This design was run with a modified .lib file in place of the original IHP SG13G2 PDK's. Gate delays, capacitances and power were changed (see the excerpt below), so these are not the results of the original IHP SG13G2. The PDK's .lef, .gds and wire RC files are unchanged.

$ cat config.mk
export PLATFORM = ihp-sg13g2
export DESIGN_NAME = md_stall_ctrl_flat
export DESIGN_NICKNAME = d
export VERILOG_FILES = /design/src/rtl/md_stall_if.sv /design/src/rtl/md_stall_ctrl.sv /design/src/flat_wrapper.sv
export SDC_FILE = /design/constraint.sdc
export NUM_CORES = 1
export LEC_CHECK = 0
export BUFFER_PORTS_ARGS = -buffer_cell sg13g2_buf_2
export CAP_MARGIN = 30
export CORE_MARGIN = 20
export CORE_UTILIZATION = 33
export DETAILED_ROUTE_END_ITERATION = 8
export LIB_FILES = /design/modified/sg13g2_stdcell_typ_1p20V_25C.lib
export PLACE_DENSITY = 0.65
export RECOVER_POWER = 25
export SLEW_MARGIN = 30
export SYNTH_ARGS = -nofsm -noshare
export SYNTH_HDL_FRONTEND = slang
export SYNTH_SLANG_ARGS = --single-unit
$ cat constraint.sdc
create_clock -name clk -period 0.95 [get_ports clk]
set_input_delay 0.19 -clock clk [delete_from_list [all_inputs] [get_ports clk]]
set_output_delay 0.19 -clock clk [all_outputs]
set_load 0.02 [all_outputs]
$ cat src/rtl/md_stall_if.sv
// -----------------------------------------------------------------------------
// md_stall_if
//   Handshake bundle between the pipeline (E/D stage decode and hazard logic)
//   and the multiply/divide stall controller.
//
//   Pipeline -> controller:
//     start_mult    E-stage instruction is mult/multu (valid, not a bubble)
//     start_div     E-stage instruction is div/divu
//     md_use_D      D-stage instruction touches the MDU or HI/LO
//     hazard_stall  stall request from the Tuse/Tnew data-hazard logic
//   Controller -> pipeline:
//     enPC, enD     PC and D-register write enables
//     clrE          E-register synchronous clear (bubble insert)
//     busy          MDU occupied
//     hilo_we       one-cycle HI/LO write strobe on completion
//     md_err        sticky misuse flag
//     stall_cnt     saturating count of stalled cycles
//
//   master: the pipeline side.  slave: the stall controller.
// -----------------------------------------------------------------------------
interface md_stall_if #(
  parameter int PERF_W = 32
);
  logic              start_mult;
  logic              start_div;
  logic              md_use_D;
  logic              hazard_stall;
  logic              enPC;
  logic              enD;
  logic              clrE;
  logic              busy;
  logic              hilo_we;
  logic              md_err;
  logic [PERF_W-1:0] stall_cnt;

  modport master (
    output start_mult,
    output start_div,
    output md_use_D,
    output hazard_stall,
    input  enPC,
    input  enD,
    input  clrE,
    input  busy,
    input  hilo_we,
    input  md_err,
    input  stall_cnt
  );

  modport slave (
    input  start_mult,
    input  start_div,
    input  md_use_D,
    input  hazard_stall,
    output enPC,
    output enD,
    output clrE,
    output busy,
    output hilo_we,
    output md_err,
    output stall_cnt
  );
endinterface

$ cat src/rtl/md_stall_ctrl.sv
// -----------------------------------------------------------------------------
// md_stall_ctrl
//   Sequences the multi-cycle multiply/divide unit that sits beside the E
//   stage. A latency counter tracks occupancy; when it expires a one-cycle
//   HI/LO write strobe is issued. MDU stalls are merged with the Tuse/Tnew
//   hazard stall to produce the pipeline enables, and stalled cycles are
//   counted in a saturating performance counter.
//
// Parameters
//   MULT_LAT  busy cycles for mult/multu (>= 1)
//   DIV_LAT   busy cycles for div/divu   (>= 1)
//   CNT_W     latency counter width, 2**CNT_W > max(MULT_LAT, DIV_LAT)
//   PERF_W    stall counter width (must match the interface PERF_W)
//
// Ports
//   clk    system clock, rising edge
//   reset  asynchronous, active-low reset
//   md     md_stall_if.slave: start_mult, start_div, md_use_D, hazard_stall in;
//          enPC, enD, clrE, busy, hilo_we, md_err, stall_cnt out
// -----------------------------------------------------------------------------
module md_stall_ctrl #(
  parameter int MULT_LAT = 5,
  parameter int DIV_LAT  = 10,
  parameter int CNT_W    = 4,
  parameter int PERF_W   = 32
) (
  input  logic        clk,
  input  logic        reset,
  md_stall_if.slave   md
);

  typedef enum logic {
    IDLE = 1'b0,
    BUSY = 1'b1
  } state_t;

  localparam logic [CNT_W-1:0] MULT_LD = CNT_W'(MULT_LAT);
  localparam logic [CNT_W-1:0] DIV_LD  = CNT_W'(DIV_LAT);
  localparam logic [CNT_W-1:0] CNT_ONE = CNT_W'(1);

  state_t             state_q;
  state_t             state_d;
  logic [CNT_W-1:0]   cnt_q;
  logic [CNT_W-1:0]   cnt_d;
  logic               hilo_we_q;
  logic               hilo_we_d;
  logic               md_err_q;
  logic               md_err_d;
  logic [PERF_W-1:0]  stall_cnt_q;

  logic               busy;
  logic               start_any;
  logic               md_stall;
  logic               stall;
  logic               stall_out;

  // Saturating increment: holds at all-ones instead of wrapping.
  function automatic logic [PERF_W-1:0] sat_inc(input logic [PERF_W-1:0] v);
    logic [PERF_W-1:0] r;
    if (&v) begin
      r = v;
    end else begin
      r = v + PERF_W'(1);
    end
    return r;
  endfunction

  assign busy      = (state_q == BUSY);
  assign start_any = md.start_mult | md.start_div;

  // ---------------------------------------------------------------------------
  // FSM next-state / datapath control
  // ---------------------------------------------------------------------------
  always_comb begin
    state_d   = state_q;
    cnt_d     = cnt_q;
    hilo_we_d = 1'b0;
    md_err_d  = md_err_q;

    case (state_q)
      IDLE: begin
        // div has priority; issuing both together is a decode error
        if (md.start_div) begin
          state_d = BUSY;
          cnt_d   = DIV_LD;
          if (md.start_mult) begin
            md_err_d = 1'b1;
          end
        end else if (md.start_mult) begin
          state_d = BUSY;
          cnt_d   = MULT_LD;
        end
      end

      BUSY: begin
        cnt_d = cnt_q - CNT_ONE;
        // A start while occupied is dropped; latency of the running op holds.
        if (start_any) begin
          md_err_d = 1'b1;
        end
        // Last busy cycle: result lands next cycle, and IDLE there lets a
        // dependent start re-enter BUSY with no gap.
        if (cnt_q == CNT_ONE) begin
          state_d   = IDLE;
          hilo_we_d = 1'b1;
        end
      end

      default: begin
        state_d = IDLE;
      end
    endcase
  end

  // ---------------------------------------------------------------------------
  // State registers
  // ---------------------------------------------------------------------------
  always_ff @(posedge clk or negedge reset) begin
    if (!reset) begin
      state_q   <= IDLE;
      cnt_q     <= '0;
      hilo_we_q <= 1'b0;
      md_err_q  <= 1'b0;
    end else begin
      state_q   <= state_d;
      cnt_q     <= cnt_d;
      hilo_we_q <= hilo_we_d;
      md_err_q  <= md_err_d;
    end
  end

  // ---------------------------------------------------------------------------
  // Stall merge
  // ---------------------------------------------------------------------------
  // The D-stage MDU consumer must wait both while the unit is occupied and in
  // the cycle the E-stage op is being launched (busy is not yet visible).
  assign md_stall  = md.md_use_D & (busy | start_any);
  assign stall     = md.hazard_stall | md_stall;
  // While reset is held the pipeline must free-run, whatever the inputs say.
  assign stall_out = stall & reset;

  always_ff @(posedge clk or negedge reset) begin
    if (!reset) begin
      stall_cnt_q <= '0;
    end else if (stall) begin
      stall_cnt_q <= sat_inc(stall_cnt_q);
    end
  end

  assign md.enPC      = ~stall_out;
  assign md.enD       = ~stall_out;
  assign md.clrE      = stall_out;
  assign md.busy      = busy;
  assign md.hilo_we   = hilo_we_q;
  assign md.md_err    = md_err_q;
  assign md.stall_cnt = stall_cnt_q;

endmodule

$ cat src/flat_wrapper.sv
// flat-port wrapper written by rule: the top's interface ports become plain ports
module md_stall_ctrl_flat 
#(
  parameter int MULT_LAT = 5,
  parameter int DIV_LAT  = 10,
  parameter int CNT_W    = 4,
  parameter int PERF_W   = 32
)
  (clk, reset, md_start_mult, md_start_div, md_md_use_D, md_hazard_stall, md_enPC, md_enD, md_clrE, md_busy, md_hilo_we, md_md_err, md_stall_cnt);
  md_stall_if #(.PERF_W(PERF_W)) md_i ();
  input  logic clk;
  input  logic reset;
  input wire logic [$bits(md_i.start_mult)-1:0] md_start_mult;
  input wire logic [$bits(md_i.start_div)-1:0] md_start_div;
  input wire logic [$bits(md_i.md_use_D)-1:0] md_md_use_D;
  input wire logic [$bits(md_i.hazard_stall)-1:0] md_hazard_stall;
  output wire logic [$bits(md_i.enPC)-1:0] md_enPC;
  output wire logic [$bits(md_i.enD)-1:0] md_enD;
  output wire logic [$bits(md_i.clrE)-1:0] md_clrE;
  output wire logic [$bits(md_i.busy)-1:0] md_busy;
  output wire logic [$bits(md_i.hilo_we)-1:0] md_hilo_we;
  output wire logic [$bits(md_i.md_err)-1:0] md_md_err;
  output wire logic [$bits(md_i.stall_cnt)-1:0] md_stall_cnt;
  assign md_i.start_mult = md_start_mult;
  assign md_i.start_div = md_start_div;
  assign md_i.md_use_D = md_md_use_D;
  assign md_i.hazard_stall = md_hazard_stall;
  assign md_enPC = md_i.enPC;
  assign md_enD = md_i.enD;
  assign md_clrE = md_i.clrE;
  assign md_busy = md_i.busy;
  assign md_hilo_we = md_i.hilo_we;
  assign md_md_err = md_i.md_err;
  assign md_stall_cnt = md_i.stall_cnt;
  md_stall_ctrl #(.MULT_LAT(MULT_LAT), .DIV_LAT(DIV_LAT), .CNT_W(CNT_W), .PERF_W(PERF_W)) u_core (.clk(clk), .reset(reset), .md(md_i));
endmodule
$ cat ihp-sg13g2_excerpts/config.mk
# Some lines of ihp-sg13g2/config.mk
# A value set with ?= is a default, which the design's own settings replace.
export DONT_USE_CELLS += \
sg13g2_lgcp_1 \
sg13g2_sighold \
sg13g2_slgcp_1 \
sg13g2_dfrbp_2
export IO_PLACER_V ?= Metal2
export IO_PLACER_H ?= Metal3
export MIN_ROUTING_LAYER    ?= Metal2
export MAX_ROUTING_LAYER    ?= Metal5
$ cat ihp-sg13g2_excerpts/tech.lef
# Some lines of ihp-sg13g2/lef/sg13g2_tech.lef
LAYER Metal1
  TYPE ROUTING ;
  DIRECTION HORIZONTAL ;
  PITCH 0.42 ;
  WIDTH 0.16 ;
END Metal1
LAYER Metal2
  TYPE ROUTING ;
  DIRECTION VERTICAL ;
  PITCH 0.48 ;
  WIDTH 0.20 ;
END Metal2
LAYER Metal3
  TYPE ROUTING ;
  DIRECTION HORIZONTAL ;
  PITCH 0.42 ;
  WIDTH 0.20 ;
END Metal3
LAYER Metal4
  TYPE ROUTING ;
  DIRECTION VERTICAL ;
  PITCH 0.48 ;
  WIDTH 0.20 ;
END Metal4
LAYER Metal5
  TYPE ROUTING ;
  DIRECTION HORIZONTAL ;
  PITCH 0.42 ;
  WIDTH 0.20 ;
END Metal5
# Some lines of ihp-sg13g2/lef/sg13g2_stdcell.lef
SITE CoreSite
  CLASS CORE ;
  SIZE 0.48 BY 3.78 ;
END CoreSite
$ cat ihp-sg13g2_excerpts/setRC.tcl
# Some lines of ihp-sg13g2/setRC.tcl
# kohm/um and pF/um, for estimates until the routed wires are extracted.
set_layer_rc -layer Metal2 -resistance 2.53519E-03 -capacitance 1.69121E-04
set_layer_rc -layer Metal3 -resistance 1.54329E-03 -capacitance 1.82832E-04
set_layer_rc -layer Metal4 -resistance 6.31424E-04 -capacitance 1.66454E-04
set_layer_rc -layer Metal5 -resistance 6.84051E-04 -capacitance 8.57431E-05
set_wire_rc -signal -resistance 2.07259E-03 -capacitance 1.73072E-04
set_wire_rc -clock -resistance 2.48603E-03 -capacitance 1.44812E-04
$ cat ihp-sg13g2_excerpts/modified/cells.lib
/* modified .lib (not the original values) */
/* An excerpt, not the whole library; the values are the modified ones that the flow read. Cells:
   for some kinds of gate, the type with the most instances after synthesis of the first run. Some
   cells of the worst setup path after layout of the first run are included. Delay tables are given
   for some arcs of that path, cut to the rows and columns near its slews and loads. Of an arc's
   conditions, only those that set its delay on the path are kept. The other tables are samples, cut
   to their first index points. Other cells, attributes and tables are omitted. */
/* /design/modified/sg13g2_stdcell_typ_1p20V_25C.lib (modified) */
library (sg13g2_stdcell_typ_1p20V_25C) {
  delay_model : table_lookup;
  capacitive_load_unit (1,pf);
  leakage_power_unit : "1pW";
  time_unit : "1ns";
  voltage_unit : "1V";
  input_threshold_pct_fall : 50;
  input_threshold_pct_rise : 50;
  nom_voltage : 1.2;
  output_threshold_pct_fall : 50;
  output_threshold_pct_rise : 50;
  slew_lower_threshold_pct_fall : 20;
  slew_lower_threshold_pct_rise : 20;
  slew_upper_threshold_pct_fall : 80;
  slew_upper_threshold_pct_rise : 80;
  power_lut_template (POWER_7x7ds1) {
    variable_1 : input_transition_time;
    variable_2 : total_output_net_capacitance;
  }
  lu_table_template (TIMING_DELAY_7x7ds1) {
    variable_1 : input_net_transition;
    variable_2 : total_output_net_capacitance;
  }
  power_lut_template (passive_POWER_7x1ds1) {
    variable_1 : input_transition_time;
  }
  cell (sg13g2_a21oi_1) {
    area : 9.072;
    cell_leakage_power : 222.085;
    pin (Y) {
      direction : "output";
      function : "!((A1*A2)+B1)";
      timing () {
        related_pin : "A1";
        timing_sense : negative_unate;
        timing_type : combinational;
        cell_rise (TIMING_DELAY_7x7ds1) {
          index_1 ("0.0186, 0.0966, 0.174");
          index_2 ("0.001, 0.0234, 0.039");
          values ( \
            "0.0478484, 0.182277, 0.274111", \
            "0.0741008, 0.215385, 0.307651", \
            "0.0884713, 0.243221, 0.336661" \
          );
        }
      }
    }
    pin (A1) {
      direction : "input";
      capacitance : 0.00217002;
      rise_capacitance : 0.00214986;
      fall_capacitance : 0.00219018;
    }
    pin (A2) {
      direction : "input";
      capacitance : 0.00219563;
      rise_capacitance : 0.00222899;
      fall_capacitance : 0.00216228;
    }
    pin (B1) {
      direction : "input";
      capacitance : 0.00207237;
      rise_capacitance : 0.00212314;
      fall_capacitance : 0.00202161;
    }
  }
  cell (sg13g2_and3_1) {
    area : 12.7008;
    cell_leakage_power : 170.128;
    pin (X) {
      direction : "output";
      function : "(A*B*C)";
    }
    pin (A) {
      direction : "input";
      capacitance : 0.00220608;
      rise_capacitance : 0.00219988;
      fall_capacitance : 0.00221226;
    }
    pin (B) {
      direction : "input";
      capacitance : 0.00218754;
      rise_capacitance : 0.00222418;
      fall_capacitance : 0.00215089;
    }
    pin (C) {
      direction : "input";
      capacitance : 0.00219456;
      rise_capacitance : 0.00224165;
      fall_capacitance : 0.00214746;
    }
  }
  cell (sg13g2_and3_2) {
    area : 12.7008;
    pin (X) {
      direction : "output";
      function : "(A*B*C)";
      timing () {
        related_pin : "A";
        timing_sense : positive_unate;
        timing_type : combinational;
        cell_rise (TIMING_DELAY_7x7ds1) {
          index_1 ("0.0186, 0.0966");
          index_2 ("0.001, 0.0468");
          values ( \
            "0.0918884, 0.164524", \
            "0.120283, 0.193465" \
          );
        }
      }
    }
    pin (A) {
      direction : "input";
      capacitance : 0.00222238;
      rise_capacitance : 0.00221914;
      fall_capacitance : 0.00222563;
    }
    pin (B) {
      direction : "input";
      capacitance : 0.00219585;
      rise_capacitance : 0.00223662;
      fall_capacitance : 0.00215507;
    }
    pin (C) {
      direction : "input";
      capacitance : 0.00219922;
      rise_capacitance : 0.00224979;
      fall_capacitance : 0.00214866;
    }
  }
  cell (sg13g2_buf_1) {
    area : 7.2576;
    cell_leakage_power : 197.467;
    pin (X) {
      direction : "output";
      function : "A";
      timing () {
        related_pin : "A";
        timing_sense : positive_unate;
        timing_type : combinational;
        cell_rise (TIMING_DELAY_7x7ds1) {
          index_1 ("0.0186, 0.0966");
          index_2 ("0.0234, 0.039");
          values ( \
            "0.0657295, 0.0905679", \
            "0.08506, 0.109939" \
          );
        }
      }
    }
    pin (A) {
      direction : "input";
      capacitance : 0.00199178;
      rise_capacitance : 0.0020176;
      fall_capacitance : 0.00196596;
    }
  }
  cell (sg13g2_dfrbpq_1) {
    area : 48.9888;
    cell_leakage_power : 1118.03;
    pin (Q) {
      direction : "output";
      function : "IQ";
      timing () {
        related_pin : "CLK";
        timing_sense : non_unate;
        timing_type : rising_edge;
        cell_rise (TIMING_DELAY_7x7ds1) {
          index_1 ("0.0186, 0.0966");
          index_2 ("0.001, 0.0234, 0.039");
          values ( \
            "0.154749, 0.21934, 0.262223", \
            "0.191944, 0.257105, 0.300103" \
          );
        }
      }
    }
    pin (CLK) {
      direction : "input";
      capacitance : 0.0026035;
      rise_capacitance : 0.00279119;
      fall_capacitance : 0.00238453;
      internal_power () {
        rise_power (passive_POWER_7x1ds1) {
          index_1 ("0.0186, 0.0966, 0.174");
          values ( \
            "0.0130352, 0.0125794, 0.0126105" \
          );
        }
      }
    }
    pin (D) {
      direction : "input";
      capacitance : 0.00133444;
      rise_capacitance : 0.00132496;
      fall_capacitance : 0.00134394;
    }
    pin (RESET_B) {
      direction : "input";
      capacitance : 0.00478146;
      rise_capacitance : 0.00479079;
      fall_capacitance : 0.00477368;
    }
    ff (IQ,IQN) {
      clear : "RESET_B'";
      clocked_on : "CLK";
      next_state : "D";
    }
  }
  cell (sg13g2_inv_1) {
    area : 5.4432;
    cell_leakage_power : 129.157;
    pin (Y) {
      direction : "output";
      function : "!(A)";
      timing () {
        related_pin : "A";
        timing_sense : negative_unate;
        timing_type : combinational;
        cell_rise (TIMING_DELAY_7x7ds1) {
          index_1 ("0.0186, 0.0966, 0.174");
          index_2 ("0.001, 0.0234, 0.039");
          values ( \
            "0.0195365, 0.0806521, 0.12173", \
            "0.0378417, 0.12101, 0.163725", \
            "0.0469863, 0.152978, 0.200675" \
          );
        }
      }
    }
    pin (A) {
      direction : "input";
      capacitance : 0.00301082;
      rise_capacitance : 0.00306516;
      fall_capacitance : 0.0029565;
    }
  }
  cell (sg13g2_mux2_1) {
    area : 18.144;
    cell_leakage_power : 275.9;
    pin (X) {
      direction : "output";
      function : "(!S*A0)+(S*A1)";
      timing () {
        related_pin : "A0";
        timing_sense : positive_unate;
        timing_type : combinational;
        cell_rise (TIMING_DELAY_7x7ds1) {
          index_1 ("0.0186, 0.0966, 0.174");
          index_2 ("0.001, 0.0234, 0.039");
          values ( \
            "0.0466575, 0.0883638, 0.114579", \
            "0.0676308, 0.109534, 0.135806", \
            "0.081903, 0.124333, 0.15069" \
          );
        }
      }
    }
    pin (A0) {
      direction : "input";
      capacitance : 0.00250249;
      rise_capacitance : 0.00254071;
      fall_capacitance : 0.00246427;
    }
    pin (A1) {
      direction : "input";
      capacitance : 0.00259615;
      rise_capacitance : 0.00263421;
      fall_capacitance : 0.00255809;
    }
    pin (S) {
      direction : "input";
      capacitance : 0.00454528;
      rise_capacitance : 0.00458693;
      fall_capacitance : 0.00450363;
    }
  }
  cell (sg13g2_nand2_1) {
    area : 7.2576;
    cell_leakage_power : 135.68;
    pin (Y) {
      direction : "output";
      function : "!(A*B)";
      internal_power () {
        related_pin : "B";
        rise_power (POWER_7x7ds1) {
          index_1 ("0.0186, 0.0966, 0.174");
          index_2 ("0.001, 0.0234");
          values ( \
            "0.00212915, 0.00229019", \
            "0.00196264, 0.0021416", \
            "0.00208962, 0.00207429" \
          );
        }
      }
    }
    pin (A) {
      direction : "input";
      capacitance : 0.00239532;
      rise_capacitance : 0.00242994;
      fall_capacitance : 0.0023607;
    }
    pin (B) {
      direction : "input";
      capacitance : 0.00247184;
      rise_capacitance : 0.0025697;
      fall_capacitance : 0.00237397;
    }
  }
  cell (sg13g2_nand4_1) {
    area : 10.8864;
    pin (Y) {
      direction : "output";
      function : "!(A*B*C*D)";
      timing () {
        related_pin : "C";
        timing_sense : negative_unate;
        timing_type : combinational;
        cell_fall (TIMING_DELAY_7x7ds1) {
          index_1 ("0.0186, 0.0966");
          index_2 ("0.001, 0.0234, 0.039");
          values ( \
            "0.0720626, 0.233974, 0.345455", \
            "0.0954044, 0.261263, 0.373124" \
          );
        }
      }
    }
    pin (A) {
      direction : "input";
      capacitance : 0.00238295;
      rise_capacitance : 0.00240905;
      fall_capacitance : 0.00235685;
    }
    pin (B) {
      direction : "input";
      capacitance : 0.00249858;
      rise_capacitance : 0.00257879;
      fall_capacitance : 0.00241836;
    }
    pin (C) {
      direction : "input";
      capacitance : 0.00251413;
      rise_capacitance : 0.00260489;
      fall_capacitance : 0.00242337;
    }
    pin (D) {
      direction : "input";
      capacitance : 0.00248945;
      rise_capacitance : 0.00259065;
      fall_capacitance : 0.00238826;
    }
  }
  cell (sg13g2_nor3_1) {
    area : 9.072;
    cell_leakage_power : 129.314;
    pin (Y) {
      direction : "output";
      function : "!(A+B+C)";
    }
    pin (A) {
      direction : "input";
      capacitance : 0.00286043;
      rise_capacitance : 0.00282162;
      fall_capacitance : 0.00289923;
    }
    pin (B) {
      direction : "input";
      capacitance : 0.00287115;
      rise_capacitance : 0.00286202;
      fall_capacitance : 0.00288029;
    }
    pin (C) {
      direction : "input";
      capacitance : 0.00275382;
      rise_capacitance : 0.00282737;
      fall_capacitance : 0.00268027;
    }
  }
  cell (sg13g2_nor4_2) {
    area : 21.7728;
    pin (Y) {
      direction : "output";
      function : "!(A+B+C+D)";
      timing () {
        related_pin : "A";
        timing_sense : negative_unate;
        timing_type : combinational;
        cell_rise (TIMING_DELAY_7x7ds1) {
          index_1 ("0.0186, 0.0966");
          index_2 ("0.001, 0.0468");
          values ( \
            "0.0800669, 0.278002", \
            "0.0983952, 0.296726" \
          );
        }
      }
    }
    pin (A) {
      direction : "input";
      capacitance : 0.00547094;
      rise_capacitance : 0.00540773;
      fall_capacitance : 0.00553413;
    }
    pin (B) {
      direction : "input";
      capacitance : 0.0054313;
      rise_capacitance : 0.00541482;
      fall_capacitance : 0.00544778;
    }
    pin (C) {
      direction : "input";
      capacitance : 0.00538846;
      rise_capacitance : 0.00541514;
      fall_capacitance : 0.00536177;
    }
    pin (D) {
      direction : "input";
      capacitance : 0.00525727;
      rise_capacitance : 0.00543275;
      fall_capacitance : 0.0050818;
    }
  }
  cell (sg13g2_o21ai_1) {
    area : 9.072;
    cell_leakage_power : 149.435;
    pin (Y) {
      direction : "output";
      function : "!((A1+A2)*B1)";
      timing () {
        related_pin : "A1";
        timing_sense : negative_unate;
        timing_type : combinational;
        cell_rise (TIMING_DELAY_7x7ds1) {
          index_1 ("0.0186, 0.0966, 0.174");
          index_2 ("0.001, 0.0234, 0.039");
          values ( \
            "0.0374312, 0.125231, 0.185351", \
            "0.053395, 0.143378, 0.203656", \
            "0.063775, 0.158908, 0.219407" \
          );
        }
      }
    }
    pin (A1) {
      direction : "input";
      capacitance : 0.00296696;
      rise_capacitance : 0.00304848;
      fall_capacitance : 0.00288545;
    }
    pin (A2) {
      direction : "input";
      capacitance : 0.00293973;
      rise_capacitance : 0.00310424;
      fall_capacitance : 0.00277522;
    }
    pin (B1) {
      direction : "input";
      capacitance : 0.00282447;
      rise_capacitance : 0.00290367;
      fall_capacitance : 0.00274528;
    }
  }
  cell (sg13g2_or4_1) {
    area : 14.5152;
    cell_leakage_power : 198.574;
    pin (X) {
      direction : "output";
      function : "(A+B+C+D)";
      timing () {
        related_pin : "A";
        timing_sense : positive_unate;
        timing_type : combinational;
        cell_rise (TIMING_DELAY_7x7ds1) {
          index_1 ("0.0186, 0.0966, 0.174");
          index_2 ("0.001, 0.0234, 0.039");
          values ( \
            "0.051338, 0.104265, 0.137846", \
            "0.0840788, 0.13689, 0.170482", \
            "0.106703, 0.160453, 0.193922" \
          );
        }
      }
    }
    pin (A) {
      direction : "input";
      capacitance : 0.00201852;
      rise_capacitance : 0.0020288;
      fall_capacitance : 0.00200825;
    }
    pin (B) {
      direction : "input";
      capacitance : 0.00194778;
      rise_capacitance : 0.00197516;
      fall_capacitance : 0.00192041;
    }
    pin (C) {
      direction : "input";
      capacitance : 0.00192222;
      rise_capacitance : 0.00196199;
      fall_capacitance : 0.00188247;
    }
    pin (D) {
      direction : "input";
      capacitance : 0.00185819;
      rise_capacitance : 0.00193952;
      fall_capacitance : 0.00177685;
    }
  }
  cell (sg13g2_xnor2_1) {
    area : 14.5152;
    cell_leakage_power : 214.244;
    pin (Y) {
      direction : "output";
      function : "!(A^B)";
      timing () {
        related_pin : "B";
        timing_sense : positive_unate;
        timing_type : combinational;
        when : "A";
        cell_fall (TIMING_DELAY_7x7ds1) {
          index_1 ("0.0966, 0.174");
          index_2 ("0.001, 0.0234");
          values ( \
            "0.0582165, 0.110668", \
            "0.0698589, 0.122958" \
          );
        }
      }
      internal_power () {
        related_pin : "B";
        rise_power (POWER_7x7ds1) {
          index_1 ("0.0186, 0.0966");
          index_2 ("0.001, 0.0234");
          values ( \
            "0.00867058, 0.00863454", \
            "0.00830304, 0.00847488" \
          );
        }
      }
    }
    pin (A) {
      direction : "input";
      capacitance : 0.00489096;
      rise_capacitance : 0.00491983;
      fall_capacitance : 0.00486208;
    }
    pin (B) {
      direction : "input";
      capacitance : 0.00442683;
      rise_capacitance : 0.00444536;
      fall_capacitance : 0.0044083;
    }
  }
}
# results with the modified .lib
# [After elaboration in Yosys (flattened, before gate mapping)]
# Cells that the tools add are included.
[totals] reg_bits=39 output_inout_bits=38 in_bits=6
[classes] reduce_logical=3 bitwise=8 muxes=13 n_eq_ne=5 n_addsub=2
[ops] op="adder 32 x 1 -> 32 bit (second input constant)" count=1
[ops] op="AND reduction 32 bit" count=1
[ops] op="two-way mux 1 bit" count=8
[ops] op="two-way mux 4 bit" count=2
[ops] op="case mux 4 bit (2 select lines)" count=1
[ops] op="!= test 2 bit (second input constant)" count=3
[ops] op="== test 4 x 1 -> 1 bit (second input constant)" count=1
[ops] op="case mux 1 bit (2 select lines)" count=2
[ops] op="subtractor 4 x 1 -> 4 bit (second input constant)" count=1
[ops] op="!= test 3 bit (second input constant)" count=1
[ops] op="NOT 1 bit" count=3
[ops] op="bitwise OR 1 bit" count=3
[ops] op="AND reduction 3 bit" count=1
[ops] op="AND 1 bit" count=2
[ops] op="AND reduction 2 bit" count=1

# [Depth between registers and ports, before layout]
# Gate-level depths: netlist of the first run.
[logic_depth] depth_word=6 mapped_depth=7 depth_no_buf=5

# [Worst setup path before layout of the first run]
# OpenSTA, ideal clock, no wires.
[synth_timing] path_type="reg2reg" from="reg u_core.stall_cnt_q[25] (netlist: u_core.md.stall_cnt[25])" to="reg u_core.stall_cnt_q[3] (netlist: u_core.md.stall_cnt[3])" arrival_time_ns=0.886 n_path_buf=0 path_stages_with_launch=6 required_ns=0.832 setup_time_ns=0.118 slack_ns=-0.054 synth_period_minus_slack_ns=1.004 path_cell_list="dfrbpq_1 -> nand4_1 -> nor3_2 -> and4_2 -> nor4_1 -> xor2_1"
[synth_between] elab_chain_len=3
[synth_rtl] element="start, declared" line="md_stall_ctrl.sv:49" rtl="logic [PERF_W-1:0] stall_cnt_q;"
[synth_rtl] element="start signal, assigned" line="md_stall_ctrl.sv:146" rtl="stall_cnt_q <= sat_inc(stall_cnt_q);"
[synth_rtl] element="AND reduction 32 bit" line="md_stall_ctrl.sv:60" rtl="if (&v) begin"
[synth_rtl] element="NOT 1 bit (no line)"
[synth_rtl] element="AND reduction 2 bit (no line)"
# Every way passes these cells.
# A chain may end at the register's enable or synchronous reset.

# [Worst setup path in the final report of the first run]
[layout_timing] from="reg u_core.stall_cnt_q[8] (netlist: u_core.md.stall_cnt[8])" to="reg u_core.stall_cnt_q[20] (netlist: u_core.md.stall_cnt[20])"
[layout_between] elab_chain_len=3
[layout_rtl] element="parallel branches: the longest is 3 deep, another holds adder 32 x 1 -> 32 bit"
# Parallel ways; which one is timed is not known.

# [Cells and area after synthesis of the first run, for the excerpt's cell types]
[synth_cells_by_type] cell_type="dfrbpq_1" count=39 total_area_um2=1910.6
[synth_cells_by_type] cell_type="nand2_1" count=19 total_area_um2=137.9
[synth_cells_by_type] cell_type="xnor2_1" count=14 total_area_um2=203.2
[synth_cells_by_type] cell_type="nor3_1" count=14 total_area_um2=127.0
[synth_cells_by_type] cell_type="inv_1" count=14 total_area_um2=76.2
[synth_cells_by_type] cell_type="nand4_1" count=11 total_area_um2=119.8
[synth_cells_by_type] cell_type="o21ai_1" count=9 total_area_um2=81.6
[synth_cells_by_type] cell_type="a21oi_1" count=8 total_area_um2=72.6
[synth_cells_by_type] cell_type="mux2_1" count=5 total_area_um2=90.7
[synth_cells_by_type] cell_type="buf_1" count=5 total_area_um2=36.3
[synth_cells_by_type] cell_type="and3_1" count=4 total_area_um2=50.8
[synth_cells_by_type] cell_type="or4_1" count=1 total_area_um2=14.5
[synth_cells_by_type] cell_type="other types (14)" count=54 total_area_um2=560.6
[synth_cells_by_type] cell_type="all cells" count=197 total_area_um2=3481.8

# [Worst setup path after layout of the first run, arc by arc]
# Loads are pin plus wire capacitance. Wire resistance can move a delay away from a plain table lookup.
[layout_path_start] path_type="reg2reg" launch_clk_at_ns=0.1173
[layout_arcs] cell_type="dfrbpq_1" arc="CLK->Q" edges="rise->rise" wire_delay_in_ns=0.0000 input_slew_ns=0.0236 output_load_pF=0.0091 cell_delay_ns=0.1804 t_out_ns=0.2976
[layout_arcs] cell_type="buf_1" arc="A->X" edges="rise->rise" wire_delay_in_ns=0.0001 input_slew_ns=0.0461 output_load_pF=0.0239 cell_delay_ns=0.0732 t_out_ns=0.3709
[layout_arcs] cell_type="nand2_1" arc="B->Y" edges="rise->fall" wire_delay_in_ns=0.0002 input_slew_ns=0.0590 output_load_pF=0.0076 cell_delay_ns=0.0700 t_out_ns=0.4411
[layout_arcs] cell_type="nor4_2" arc="A->Y" edges="fall->rise" wire_delay_in_ns=0.0001 input_slew_ns=0.0534 output_load_pF=0.0074 cell_delay_ns=0.1160 t_out_ns=0.5571
[layout_arcs] cell_type="and3_2" arc="A->X" edges="rise->rise" wire_delay_in_ns=0.0001 input_slew_ns=0.0914 output_load_pF=0.0282 cell_delay_ns=0.1616 t_out_ns=0.7188
[layout_arcs] cell_type="nand4_1" arc="C->Y" edges="rise->fall" wire_delay_in_ns=0.0004 input_slew_ns=0.0671 output_load_pF=0.0084 cell_delay_ns=0.1411 t_out_ns=0.8602
[layout_arcs] cell_type="xnor2_1" arc="B->Y" edges="fall->fall" wire_delay_in_ns=0.0001 input_slew_ns=0.1159 output_load_pF=0.0020 cell_delay_ns=0.0634 t_out_ns=0.9238
[layout_path_end] arrival_time_ns=0.9238 required_ns=0.9567 slack_ns=0.0329

# results with the modified .lib
==> results of run 1 <==
-- power breakdown --
group	internal, mW	switching, mW
Combinational	0.379	0.485
Sequential	3.08	0.135
Clock	0.427	0.374
-- layout make-up --
type / instances / area share
inverters: 14 / 0.01694
multi-input cells: 139 / 0.3419
clock buffers: 13 / 0.03548
flip-flops and latches: 39 / 0.4286
repair buffers: 98 / 0.1758
clock inverters: 1 / 0.001210
-- worst max-delay path, stage by stage (launching register included) --
cell and delay (ns):
sg13g2_dfrbpq_1 0.18, sg13g2_buf_1 0.07, sg13g2_nand2_1 0.07, sg13g2_nor4_2 0.12
sg13g2_and3_2 0.16, sg13g2_nand4_1 0.14, sg13g2_xnor2_1 0.06
-- registers in the layout (all words and copies together), names as in the netlist --
signal               cells
u_core.md.stall_cnt     32
u_core.cnt_q             4
u_core.md.busy           1
u_core.md.hilo_we        1
u_core.md.md_err         1
-- synth_stat cells (all sizes together) (5+ instances only) --
library cell	count
o21ai	9
xor2	7
nand3	7
nor4	8
nor2	14
nor3	16
nand2	20
xnor2	14
inv	14
nand4	11
a21oi	10
dfrbpq	39
buf	5
mux2	5
-- stage by stage --
step,util,setup TNS (ns)
2_1_floorplan,-,0
3_3_place_gp,0.4171,-0.05773
3_5_place_dp,0.4171,-0.1067
4_1_cts,0.4352,0
5_1_grt,0.4478,-0.06236
6_report,0.4478,0
-- metal layers --
metal,track usage,up-vias
Metal5,0,-
Metal4,0,0
Metal3,0.08163,16
Metal2,0.1191,750
Metal1,-,930
-- cells by family (layout without fill, tap and decap cells) --
logic type | after synthesis | count (layout) | synth area share
AO/OA/AOI/OAI | 20 | 20 | 0.05628
XOR/XNOR | 21 | 21 | 0.08755
AND/OR/NAND/NOR | 93 | 93 | 0.2491
buffers and inverters | 19 | 126 | 0.03231
flip-flops | 39 | 39 | 0.5487
multiplexers | 5 | 5 | 0.02606
-- how the worst max path moves through the flow --
stage | from | end | slack [ns] | depth (start not counted)
2_1_floorplan | u_core.md.stall_cnt[3]$_DFFE_PN0P_ | u_core.md.stall_cnt[9]$_DFFE_PN0P_ | 0.001 | 5
3_3_place_gp | u_core.md.stall_cnt[13]$_DFFE_PN0P_ | u_core.md.stall_cnt[27]$_DFFE_PN0P_ | -0.03 | 6
3_5_place_dp | u_core.md.stall_cnt[16]$_DFFE_PN0P_ | u_core.md.stall_cnt[27]$_DFFE_PN0P_ | -0.04 | 6
4_1_cts | u_core.md.stall_cnt[8]$_DFFE_PN0P_ | u_core.md.stall_cnt[18]$_DFFE_PN0P_ | 0.01 | 6
5_1_grt | u_core.md.stall_cnt[8]$_DFFE_PN0P_ | u_core.md.stall_cnt[20]$_DFFE_PN0P_ | -0.03 | 6
6_report | u_core.md.stall_cnt[8]$_DFFE_PN0P_ | u_core.md.stall_cnt[20]$_DFFE_PN0P_ | 0.03 | 6
-- cell usage in the layout, fill, tap and decap left out, drive strengths merged, types with 5 or more instances in the layout --
cell,Yosys,routed
a21oi,10,10
buf,5,111
dfrbpq,39,39
inv,14,15
mux2,5,5
nand2,20,20
nand3,7,7
nand4,11,11
nor2,14,14
nor3,16,16
nor4,8,8
o21ai,9,9
xnor2,14,14
xor2,7,7
-- what timing repair did --
item	CTS	global route
pin swaps	1	7
hold buffers	0	0
setup endpoints to repair	8	30
setup buffers	1	10
gates resized for setup	1	11
==> metrics.txt, run 1 <==
# TYPE chip_impl_metric gauge
chip_impl_info{name="run_status",value="complete, no violations"} 1
chip_impl_metric{name="rrSetupSlack",unit="ns"} 0.03
chip_impl_metric{name="synth_cells",unit=""} 197
chip_impl_metric{name="post-place-ws",unit="ns"} -0.04138
chip_impl_metric{name="synth_largest_type_area_fraction",unit=""} 0.5487
chip_impl_metric{name="cts_htree_levels",unit=""} 3
chip_impl_info{name="element_type_at_the_critical_path_start",value="flop"} 1
chip_impl_metric{name="clkSlewWorstSetupHoldPaths",unit="ns"} 0.03
chip_impl_metric{name="wirelength",unit="mm"} 7.205
chip_impl_metric{name="fin_worst_skew",unit="ns"} 0.004288
chip_impl_metric{name="min_path_cells",unit=""} 3
chip_impl_metric{name="clock_latency",unit="ns"} 0.12
chip_impl_metric{name="worst_slew_margin_rel",unit=""} 0.9444
chip_impl_metric{name="final_period_minus_worst_setup_slack",unit="ns"} 0.9171
chip_impl_metric{name="antenna_found_initial",unit=""} 0
chip_impl_metric{name="vias",unit=""} 1696
chip_impl_metric{name="post-route-cell-area",unit="mm^2"} 0.004500
chip_impl_metric{name="timing.final.crit_share",unit=""} 0.9654
chip_impl_metric{name="synth-seq-area-share",unit=""} 0.5487
chip_impl_info{name="top_layer_used",value="Metal4"} 1
chip_impl_metric{name="post-route-drc-count",unit=""} 0
chip_impl_metric{name="synthesis.nets",unit=""} 203
chip_impl_metric{name="slew_violations",unit=""} 0
chip_impl_metric{name="critPathMaxFanout",unit=""} 7
chip_impl_metric{name="well_tap_count",unit=""} 0
chip_impl_info{name="cts_tree",value="built"} 1
chip_impl_metric{name="clock_sink_count",unit=""} 39
chip_impl_info{name="synth_area_leaders",value="sg13g2_dfrbpq_1, sg13g2_xnor2_1, sg13g2_nand2_1"} 1
chip_impl_metric{name="power.static_leakage",unit="nW"} 678.3
chip_impl_metric{name="detailed_place.area",unit="mm^2"} 0.004191
chip_impl_metric{name="setup_viol",unit=""} 0
chip_impl_metric{name="regArea",unit="mm^2"} 0.001929
chip_impl_metric{name="initialDrtViolationCount",unit=""} 60
chip_impl_metric{name="power-per-cell-area",unit="mW/mm^2"} 1084
chip_impl_info{name="setup_crit_end_kind",value="flop"} 1
chip_impl_metric{name="floorplan.die_area",unit="mm^2"} 0.02037
chip_impl_info{name="holdCritStartpoint",value="md_start_div"} 1
chip_impl_info{name="synth_top_flop_cell",value="sg13g2_dfrbpq_1"} 1
chip_impl_metric{name="post_layout_nonfiller_instances",unit=""} 304
chip_impl_info{name="whs_endpoint",value="u_core.cnt_q[3]$_DFFE_PN0P_"} 1
chip_impl_metric{name="route.metal4.wl",unit="um"} 60
chip_impl_info{name="worstReg2RegStart",value="u_core.md.stall_cnt[8]$_DFFE_PN0P_"} 1
chip_impl_metric{name="cp.required",unit="ns"} 0.96
chip_impl_metric{name="nets",unit=""} 307
chip_impl_metric{name="ctsLongestPathBuffers",unit=""} 2
chip_impl_metric{name="metal3_wirelength",unit="mm"} 3.188
chip_impl_metric{name="drt-metal2-wl",unit="mm"} 3.956
chip_impl_info{name="timing.rr.end",value="u_core.md.stall_cnt[20]$_DFFE_PN0P_"} 1
chip_impl_metric{name="die_w",unit="um"} 142.7
chip_impl_metric{name="post-route-worst-setup-slack",unit="ns"} 0.03289
chip_impl_metric{name="synth.avg_cell_area",unit="um^2"} 17.67
chip_impl_metric{name="max_cap_violations",unit=""} 0
chip_impl_metric{name="post-layout-total-power",unit="mW"} 4.878
chip_impl_metric{name="hold_viol",unit=""} 0
chip_impl_metric{name="drt-pass1-iter-count",unit=""} 4
chip_impl_metric{name="fin_hold_ws",unit="ns"} 0.2252
chip_impl_metric{name="ys.warnings.count",unit=""} 1
chip_impl_metric{name="number_of_distinct_library_cells_after_synthesis",unit=""} 26
chip_impl_metric{name="io_buffers",unit=""} 43
chip_impl_metric{name="multi_input_area",unit="mm^2"} 0.001539
chip_impl_metric{name="worstPathArrival",unit="ns"} 0.92
chip_impl_metric{name="drtAntennaViolNets",unit=""} 0
chip_impl_metric{name="placed_cells",unit=""} 279
chip_impl_metric{name="die_height",unit="um"} 142.7
chip_impl_metric{name="place.detailed.hpwl",unit="mm"} 5.540
chip_impl_metric{name="grt_overflow_total",unit=""} 0
chip_impl_metric{name="floorplan.core_area",unit="mm^2"} 0.01005
chip_impl_metric{name="detail_route.vias_per_cell",unit=""} 5.579
chip_impl_metric{name="grt_pass1_vias",unit=""} 1796
chip_impl_metric{name="timing.reg2reg.worst_path_depth",unit=""} 6
chip_impl_metric{name="maximum_number_of_pins_on_one_net_before_global_route_repair",unit=""} 9
chip_impl_metric{name="groute.usage.overall",unit=""} 0.04912
chip_impl_info{name="hold_path.class",value="in -> reg"} 1
chip_impl_metric{name="gp_congestion",unit=""} 0.5032
chip_impl_metric{name="fp-row-count",unit=""} 26
chip_impl_metric{name="cts_buffers",unit=""} 9
chip_impl_info{name="synth.largest_area_cell",value="sg13g2_dfrbpq_1"} 1
chip_impl_metric{name="n_antenna_cell",unit=""} 0
chip_impl_metric{name="route.detailed.wl_per_inst",unit="um"} 23.70
chip_impl_metric{name="final.fill_count",unit=""} 638
chip_impl_metric{name="initial_utilization",unit=""} 0.3465
chip_impl_metric{name="drive_above_1_share",unit=""} 0.2632
chip_impl_info{name="timing.setup.critical_path_class",value="reg -> reg"} 1
chip_impl_metric{name="io_pins",unit=""} 44
chip_impl_metric{name="syn_area",unit="mm^2"} 0.003482
chip_impl_metric{name="area_growth",unit="%"} 29.23
chip_impl_metric{name="synth_seq_cells",unit=""} 39
chip_impl_info{name="clock_tree.root_cell",value="sg13g2_buf_4"} 1
chip_impl_metric{name="grt_first_pass_wirelength",unit="mm"} 10.86
chip_impl_metric{name="worst_supply_voltage_drop_on_vdd",unit="mV"} 17.46
chip_impl_metric{name="max_fanout_violation_count",unit=""} 0
chip_impl_metric{name="worstMarginPinSlew",unit="ns"} 0.1395
chip_impl_metric{name="fmax",unit="MHz"} 1090
Power figures use the tool's default switching activity.
==> run 2, diff against run 1 <==
--- a/config.mk
+++ b/config.mk
@@ -7,11 +7,11 @@
 export LEC_CHECK = 0
 export BUFFER_PORTS_ARGS = -buffer_cell sg13g2_buf_2
 export CAP_MARGIN = 30
+export CORE_ASPECT_RATIO = 0.8
 export CORE_MARGIN = 20
 export CORE_UTILIZATION = 33
 export DETAILED_ROUTE_END_ITERATION = 8
 export LIB_FILES = /design/modified/sg13g2_stdcell_typ_1p20V_25C.lib
-export PLACE_DENSITY = 0.65
 export RECOVER_POWER = 25
 export SLEW_MARGIN = 30
 export SYNTH_ARGS = -nofsm -noshare
# results with the modified .lib
==> metrics.txt, run 2 (synthesis results as in run 1) <==
# TYPE chip_impl_metric gauge
chip_impl_metric{name="setup_viol",unit=""} 0
chip_impl_metric{name="max_fanout_violation_count",unit=""} 0
chip_impl_metric{name="io_buffers",unit=""} 43
chip_impl_metric{name="drive_above_1_share",unit=""} 0.2941
chip_impl_metric{name="detailed_place.area",unit="mm^2"} 0.004213
chip_impl_metric{name="floorplan.core_area",unit="mm^2"} 0.009932
chip_impl_metric{name="worst_supply_voltage_drop_on_vdd",unit="mV"} 9.717
chip_impl_metric{name="place.detailed.hpwl",unit="mm"} 5.556
chip_impl_info{name="run_status",value="complete, no violations"} 1
chip_impl_metric{name="power-per-cell-area",unit="mW/mm^2"} 1087
chip_impl_metric{name="detail_route.vias_per_cell",unit=""} 5.552
chip_impl_metric{name="wirelength",unit="mm"} 7.127
chip_impl_info{name="hold_path.class",value="in -> reg"} 1
chip_impl_info{name="cts_tree",value="built"} 1
chip_impl_metric{name="worstMarginPinSlew",unit="ns"} 0.1515
chip_impl_metric{name="post-route-worst-setup-slack",unit="ns"} 0.03550
chip_impl_metric{name="maximum_number_of_pins_on_one_net_before_global_route_repair",unit=""} 9
chip_impl_metric{name="grt_first_pass_wirelength",unit="mm"} 10.84
chip_impl_metric{name="well_tap_count",unit=""} 0
chip_impl_metric{name="finalSetupTns",unit="ns"} 0
chip_impl_metric{name="post-place-ws",unit="ns"} 0.002063
chip_impl_info{name="worstPathCellList",value="nand4_1, buf_2, or4_1, buf_4, nor2_2, nand4_1, xnor2_1"} 1
chip_impl_metric{name="fmax",unit="MHz"} 1094
chip_impl_metric{name="nets",unit=""} 307
chip_impl_info{name="cpMaxStageDelayCell",value="sg13g2_dfrbpq_2"} 1
chip_impl_metric{name="initialDrtViolationCount",unit=""} 79
chip_impl_metric{name="fin_worst_skew",unit="ns"} 0.003176
chip_impl_metric{name="post-route-drc-count",unit=""} 0
chip_impl_info{name="most-common-layout-cells",value="sg13g2_buf_1, sg13g2_buf_2, sg13g2_dfrbpq_1"} 1
chip_impl_metric{name="post-layout-total-power",unit="mW"} 4.953
chip_impl_info{name="clock_tree.root_cell",value="sg13g2_buf_4"} 1
chip_impl_metric{name="timing.final.crit_share",unit=""} 0.9626
chip_impl_info{name="final_common_cell",value="sg13g2_buf_1"} 1
chip_impl_metric{name="io_pins",unit=""} 44
chip_impl_metric{name="ctsLongestPathBuffers",unit=""} 2
chip_impl_metric{name="final_period_minus_worst_setup_slack",unit="ns"} 0.9145
chip_impl_metric{name="cts_htree_levels",unit=""} 3
chip_impl_info{name="crit_top_cell",value="sg13g2_nand4_1"} 1
chip_impl_metric{name="floorplan.die_area",unit="mm^2"} 0.02042
chip_impl_metric{name="clkSlewWorstSetupHoldPaths",unit="ns"} 0.02
chip_impl_info{name="element_type_at_the_critical_path_start",value="flop"} 1
chip_impl_metric{name="initial_utilization",unit=""} 0.3506
chip_impl_metric{name="post-route-cell-area",unit="mm^2"} 0.004558
chip_impl_metric{name="n_antenna_cell",unit=""} 0
chip_impl_metric{name="antenna_found_initial",unit=""} 0
chip_impl_metric{name="post_layout_nonfiller_instances",unit=""} 306
chip_impl_metric{name="worst_slew_margin_rel",unit=""} 0.9396
chip_impl_metric{name="fin_hold_ws",unit="ns"} 0.2217
chip_impl_metric{name="postCtsHoldBufs",unit=""} 0
chip_impl_metric{name="critPathMaxFanout",unit=""} 4
chip_impl_metric{name="fp-row-count",unit=""} 23
chip_impl_metric{name="die_w",unit="um"} 154.8
chip_impl_metric{name="cts_buffers",unit=""} 9
chip_impl_metric{name="cp.required",unit="ns"} 0.96
chip_impl_metric{name="groute.usage.overall",unit=""} 0.04797
chip_impl_metric{name="grt_pass1_vias",unit=""} 1743
chip_impl_metric{name="gp_congestion",unit=""} 0.4868
chip_impl_metric{name="number_of_flip_flops_under_the_largest_register_name",unit=""} 32
chip_impl_metric{name="vias",unit=""} 1699
chip_impl_metric{name="die_height",unit="um"} 131.9
chip_impl_metric{name="area_growth",unit="%"} 30.90
chip_impl_metric{name="slew_violations",unit=""} 0
chip_impl_metric{name="clock_latency",unit="ns"} 0.12
chip_impl_metric{name="hold_viol",unit=""} 0
chip_impl_metric{name="max_cap_violations",unit=""} 0
chip_impl_metric{name="drtAntennaViolNets",unit=""} 0
chip_impl_info{name="timing.setup.critical_path_class",value="reg -> reg"} 1
chip_impl_metric{name="route.detailed.wl_per_inst",unit="um"} 23.29
chip_impl_metric{name="drt-pass1-iter-count",unit=""} 4
chip_impl_metric{name="grt_overflow_total",unit=""} 0
chip_impl_metric{name="worstPathArrival",unit="ns"} 0.92
chip_impl_metric{name="max_stage_delay",unit="ns"} 0.18
chip_impl_metric{name="clock_sink_count",unit=""} 39
chip_impl_info{name="setup_crit_end_kind",value="flop"} 1
chip_impl_metric{name="fin_util",unit=""} 0.4589
chip_impl_metric{name="placed_cells",unit=""} 281
chip_impl_metric{name="power.static_leakage",unit="nW"} 660.5
-- run 2: cell types whose count changed in the layout (fill, tap and decap cells not counted), sizes merged --
| cell | change |
|---|---|
| buf | +2 |
-- run 2: cell type report --
cell class | count | area (um^2)
Timing Repair Buffer | 98 | 814.7
Sequential cell | 39 | 1934
Clock buffer | 15 | 174.2
Fill cell | 620 | 5374
Inverter | 14 | 76.20
Clock inverter | 1 | 5.443
Multi-Input combinational cell | 139 | 1553
-- run 2: path summary, 6_finish.rpt --
kind | startpoint | endpoint | slack [ns] | cells past startpoint
setup / recovery | u_core.md.stall_cnt[0]$_DFFE_PN0P_ | u_core.md.stall_cnt[9]$_DFFE_PN0P_ | 0.04 | 7
hold / removal | md_start_div | u_core.cnt_q[3]$_DFFE_PN0P_ | 0.22 | 3
min in group asynchronous | reset | u_core.cnt_q[3]$_DFFE_PN0P_ | 0.24 | 1
setup reg to reg | u_core.md.stall_cnt[0]$_DFFE_PN0P_ | u_core.md.stall_cnt[9]$_DFFE_PN0P_ | 0.04 | 7
max in group asynchronous | reset | u_core.md.stall_cnt[28]$_DFFE_PN0P_ | 0.44 | 3
hold reg to reg | u_core.md.stall_cnt[27]$_DFFE_PN0P_ | u_core.md.stall_cnt[27]$_DFFE_PN0P_ | 0.25 | 1
-- run 2: worst max-delay path: cells and delay by family, from the launching register on --
kind                   cells  cell delay (ns)
XOR/XNOR                   1             0.06
flip-flops                 1             0.18
buffers and inverters      2             0.11
AND/OR/NAND/NOR            4             0.45
-- run 2: power by group --
part | switching (mW) | total [mW] | internal (mW)
Sequential | 0.142 | 3.23 | 3.09
Clock | 0.372 | 0.824 | 0.452
Combinational | 0.492 | 0.900 | 0.408
-- run 2: layer usage --
layer | vias up | wire [um] | track usage
Metal5 | - | 0 | 0
Metal4 | 0 | 33 | 0
Metal3 | 6 | 3242 | 0.08351
Metal2 | 761 | 3851 | 0.1113
Metal1 | 932 | - | -
-- run 2: timing repair --
action,in CTS,in global routing
endpoints found under the setup margin,2,32
gates resized for setup,2,16
pin swaps,0,11
setup buffers,0,9
==> run 3, diff against run 2 <==
--- a/config.mk
+++ b/config.mk
@@ -6,13 +6,13 @@
 export NUM_CORES = 1
 export LEC_CHECK = 0
 export BUFFER_PORTS_ARGS = -buffer_cell sg13g2_buf_2
-export CAP_MARGIN = 30
 export CORE_ASPECT_RATIO = 0.8
 export CORE_MARGIN = 20
 export CORE_UTILIZATION = 33
 export DETAILED_ROUTE_END_ITERATION = 8
 export LIB_FILES = /design/modified/sg13g2_stdcell_typ_1p20V_25C.lib
 export RECOVER_POWER = 25
+export REMOVE_ABC_BUFFERS = 1
 export SLEW_MARGIN = 30
 export SYNTH_ARGS = -nofsm -noshare
 export SYNTH_HDL_FRONTEND = slang
# results with the modified .lib
==> metrics.txt, run 3 (synthesis results as in run 1) <==
# TYPE chip_impl_metric gauge
chip_impl_metric{name="n_antenna_cell",unit=""} 0
chip_impl_metric{name="post-route-drc-count",unit=""} 0
chip_impl_metric{name="drtAntennaViolNets",unit=""} 0
chip_impl_metric{name="worst_supply_voltage_drop_on_vdd",unit="mV"} 13.62
chip_impl_metric{name="fp-row-count",unit=""} 23
chip_impl_metric{name="floorplan.die_area",unit="mm^2"} 0.02042
chip_impl_metric{name="worst_slew_margin_rel",unit=""} 0.9430
chip_impl_metric{name="die_w",unit="um"} 154.8
chip_impl_info{name="holdCritStartpoint",value="md_start_div"} 1
chip_impl_metric{name="post_layout_nonfiller_instances",unit=""} 309
chip_impl_info{name="worstPathCellList",value="nand4_1, buf_2, or4_1, buf_1, nor2_2, and3_1, xor2_1"} 1
chip_impl_metric{name="cts_htree_levels",unit=""} 3
chip_impl_metric{name="worstPathArrival",unit="ns"} 0.91
chip_impl_metric{name="gp_congestion",unit=""} 0.4926
chip_impl_metric{name="die_height",unit="um"} 131.9
chip_impl_metric{name="power.static_leakage",unit="nW"} 661.7
chip_impl_metric{name="rrSetupSlack",unit="ns"} 0.05
chip_impl_info{name="most-common-layout-cells",value="sg13g2_buf_1, sg13g2_buf_2, sg13g2_dfrbpq_1"} 1
chip_impl_info{name="crit_family",value="simple AND/OR/NAND/NOR gates"} 1
chip_impl_info{name="cts_tree",value="built"} 1
chip_impl_metric{name="fin_worst_skew",unit="ns"} 0.002854
chip_impl_info{name="cpMaxStageDelayCell",value="sg13g2_dfrbpq_2"} 1
chip_impl_metric{name="critPathMaxFanout",unit=""} 4
chip_impl_metric{name="max_cap_violations",unit=""} 0
chip_impl_metric{name="setup_viol",unit=""} 0
chip_impl_metric{name="postCtsHoldBufs",unit=""} 0
chip_impl_metric{name="fmax",unit="MHz"} 1107
chip_impl_metric{name="post-place-ws",unit="ns"} 0.006108
chip_impl_info{name="element_type_at_the_critical_path_start",value="flop"} 1
chip_impl_info{name="timing.setup.critical_path_class",value="reg -> reg"} 1
chip_impl_info{name="setup_crit_end_kind",value="flop"} 1
chip_impl_info{name="run_status",value="complete, no violations"} 1
chip_impl_metric{name="power-per-cell-area",unit="mW/mm^2"} 1073
chip_impl_metric{name="wirelength",unit="mm"} 7.406
chip_impl_metric{name="clock_sink_count",unit=""} 39
chip_impl_metric{name="io_pins",unit=""} 44
chip_impl_info{name="final_common_cell",value="sg13g2_buf_1"} 1
chip_impl_metric{name="slew_violations",unit=""} 0
chip_impl_info{name="worstReg2RegStart",value="u_core.md.stall_cnt[2]$_DFFE_PN0P_"} 1
chip_impl_metric{name="multi_input_area",unit="mm^2"} 0.001555
chip_impl_metric{name="max_stage_delay",unit="ns"} 0.18
chip_impl_metric{name="antenna_found_initial",unit=""} 0
chip_impl_metric{name="grt_pass1_vias",unit=""} 1845
chip_impl_metric{name="max_fanout_violation_count",unit=""} 0
chip_impl_metric{name="clkSlewWorstSetupHoldPaths",unit="ns"} 0.02
chip_impl_metric{name="well_tap_count",unit=""} 0
chip_impl_metric{name="number_of_flip_flops_under_the_largest_register_name",unit=""} 32
chip_impl_metric{name="maximum_number_of_pins_on_one_net_before_global_route_repair",unit=""} 9
chip_impl_metric{name="groute.usage.overall",unit=""} 0.05095
chip_impl_metric{name="final.fill_count",unit=""} 610
chip_impl_metric{name="cts_buffers",unit=""} 9
chip_impl_metric{name="worstMarginPinSlew",unit="ns"} 0.1429
chip_impl_info{name="hold_path.class",value="in -> reg"} 1
chip_impl_metric{name="detail_route.vias_per_cell",unit=""} 5.592
chip_impl_metric{name="initialDrtViolationCount",unit=""} 56
chip_impl_metric{name="placed_cells",unit=""} 289
chip_impl_metric{name="min_path_cells",unit=""} 3
chip_impl_metric{name="grt_overflow_total",unit=""} 0
chip_impl_metric{name="area_growth",unit="%"} 30.85
chip_impl_metric{name="hold_viol",unit=""} 0
chip_impl_metric{name="route.detailed.wl_per_inst",unit="um"} 23.97
chip_impl_info{name="rsz_0062_raised_after_global_routing",value="yes"} 1
chip_impl_metric{name="initial_utilization",unit=""} 0.3506
chip_impl_info{name="timing.rr.end",value="u_core.md.stall_cnt[8]$_DFFE_PN0P_"} 1
chip_impl_metric{name="clock_latency",unit="ns"} 0.12
chip_impl_metric{name="drt-pass1-iter-count",unit=""} 4
chip_impl_metric{name="place.detailed.hpwl",unit="mm"} 5.790
chip_impl_metric{name="grt_first_pass_wirelength",unit="mm"} 11.56
chip_impl_metric{name="vias",unit=""} 1728
chip_impl_metric{name="io_buffers",unit=""} 43
chip_impl_metric{name="nets",unit=""} 316
chip_impl_metric{name="ctsLongestPathBuffers",unit=""} 2
chip_impl_metric{name="final_period_minus_worst_setup_slack",unit="ns"} 0.9030
chip_impl_metric{name="cp.required",unit="ns"} 0.95
chip_impl_metric{name="post-route-worst-setup-slack",unit="ns"} 0.04699
chip_impl_metric{name="worstPathBufferInverterCount",unit=""} 2
chip_impl_metric{name="regArea",unit="mm^2"} 0.001918
chip_impl_metric{name="floorplan.core_area",unit="mm^2"} 0.009932
chip_impl_info{name="whs_endpoint",value="u_core.cnt_q[3]$_DFFE_PN0P_"} 1
chip_impl_info{name="clock_tree.root_cell",value="sg13g2_buf_4"} 1
chip_impl_metric{name="timing.reg2reg.worst_path_depth",unit=""} 7
chip_impl_metric{name="timing.final.crit_share",unit=""} 0.9505
chip_impl_metric{name="drive_above_1_share",unit=""} 0.2654
[run 3: how the worst max path moves through the flow]
| stage | start | endpoint | cells after the start |
|---|---|---|---|
| after floorplan | u_core.md.stall_cnt[15]$_DFFE_PN0P_ | u_core.md.stall_cnt[31]$_DFFE_PN0P_ | 5 |
| after global placement | u_core.md.stall_cnt[3]$_DFFE_PN0P_ | u_core.md.stall_cnt[16]$_DFFE_PN0P_ | 6 |
| after detailed placement | u_core.md.stall_cnt[16]$_DFFE_PN0P_ | u_core.md.stall_cnt[31]$_DFFE_PN0P_ | 6 |
| after CTS | u_core.md.stall_cnt[3]$_DFFE_PN0P_ | u_core.md.stall_cnt[9]$_DFFE_PN0P_ | 6 |
| after global routing | u_core.md.stall_cnt[0]$_DFFE_PN0P_ | u_core.md.stall_cnt[10]$_DFFE_PN0P_ | 8 |
| final | u_core.md.stall_cnt[2]$_DFFE_PN0P_ | u_core.md.stall_cnt[8]$_DFFE_PN0P_ | 7 |
[run 3: routing by layer]
metal / GRT usage / vias up / wire length (um)
Metal1: - / 943 / -
Metal2: 0.1203 / 762 / 3853
Metal3: 0.08712 / 23 / 3464
Metal4: 0 / 0 / 87
Metal5: 0 / - / 0
[run 3: area by class of cell]
cell class | count | share of cell area
Clock buffer | 9 | 0.02867
Sequential cell | 39 | 0.4209
Multi-Input combinational cell | 139 | 0.3413
Clock inverter | 1 | 0.001195
Timing Repair Buffer | 107 | 0.1912
Inverter | 14 | 0.01673
[run 3: timing repair]
item | CTS | global route
endpoints found under the setup margin | 4 | 30
pin swaps | 1 | 17
gates resized for setup | 2 | 21
setup buffers | 1 | 9
[run 3: tightest hold or removal path, stage by stage]
cell            delay (ns)
sg13g2_buf_2          0.05
sg13g2_o21ai_1        0.05
sg13g2_o21ai_1        0.02
[run 3: power by group]
part	internal [mW]	switching [mW]	total (mW)
Sequential	3.09	0.138	3.22
Combinational	0.413	0.519	0.932
Clock	0.376	0.356	0.732
Total	3.87	1.01	4.89
[run 3: metrics by stage]
step	utilization	hold slack, ns	cell area, um^2	setup TNS, ns	power [mW]
finish	0.4587	0.2272	4556	0	4.887
global route	0.4587	0.2314	4556	-0.1598	5.108
CTS	0.4421	0.2186	4391	0	4.862
detailed placement	0.4266	0.2559	4237	0	4.112
global placement	0.4266	0.2494	4237	-0.01123	4.090
floorplan	-	0.2436	3446	-1.007	3.682
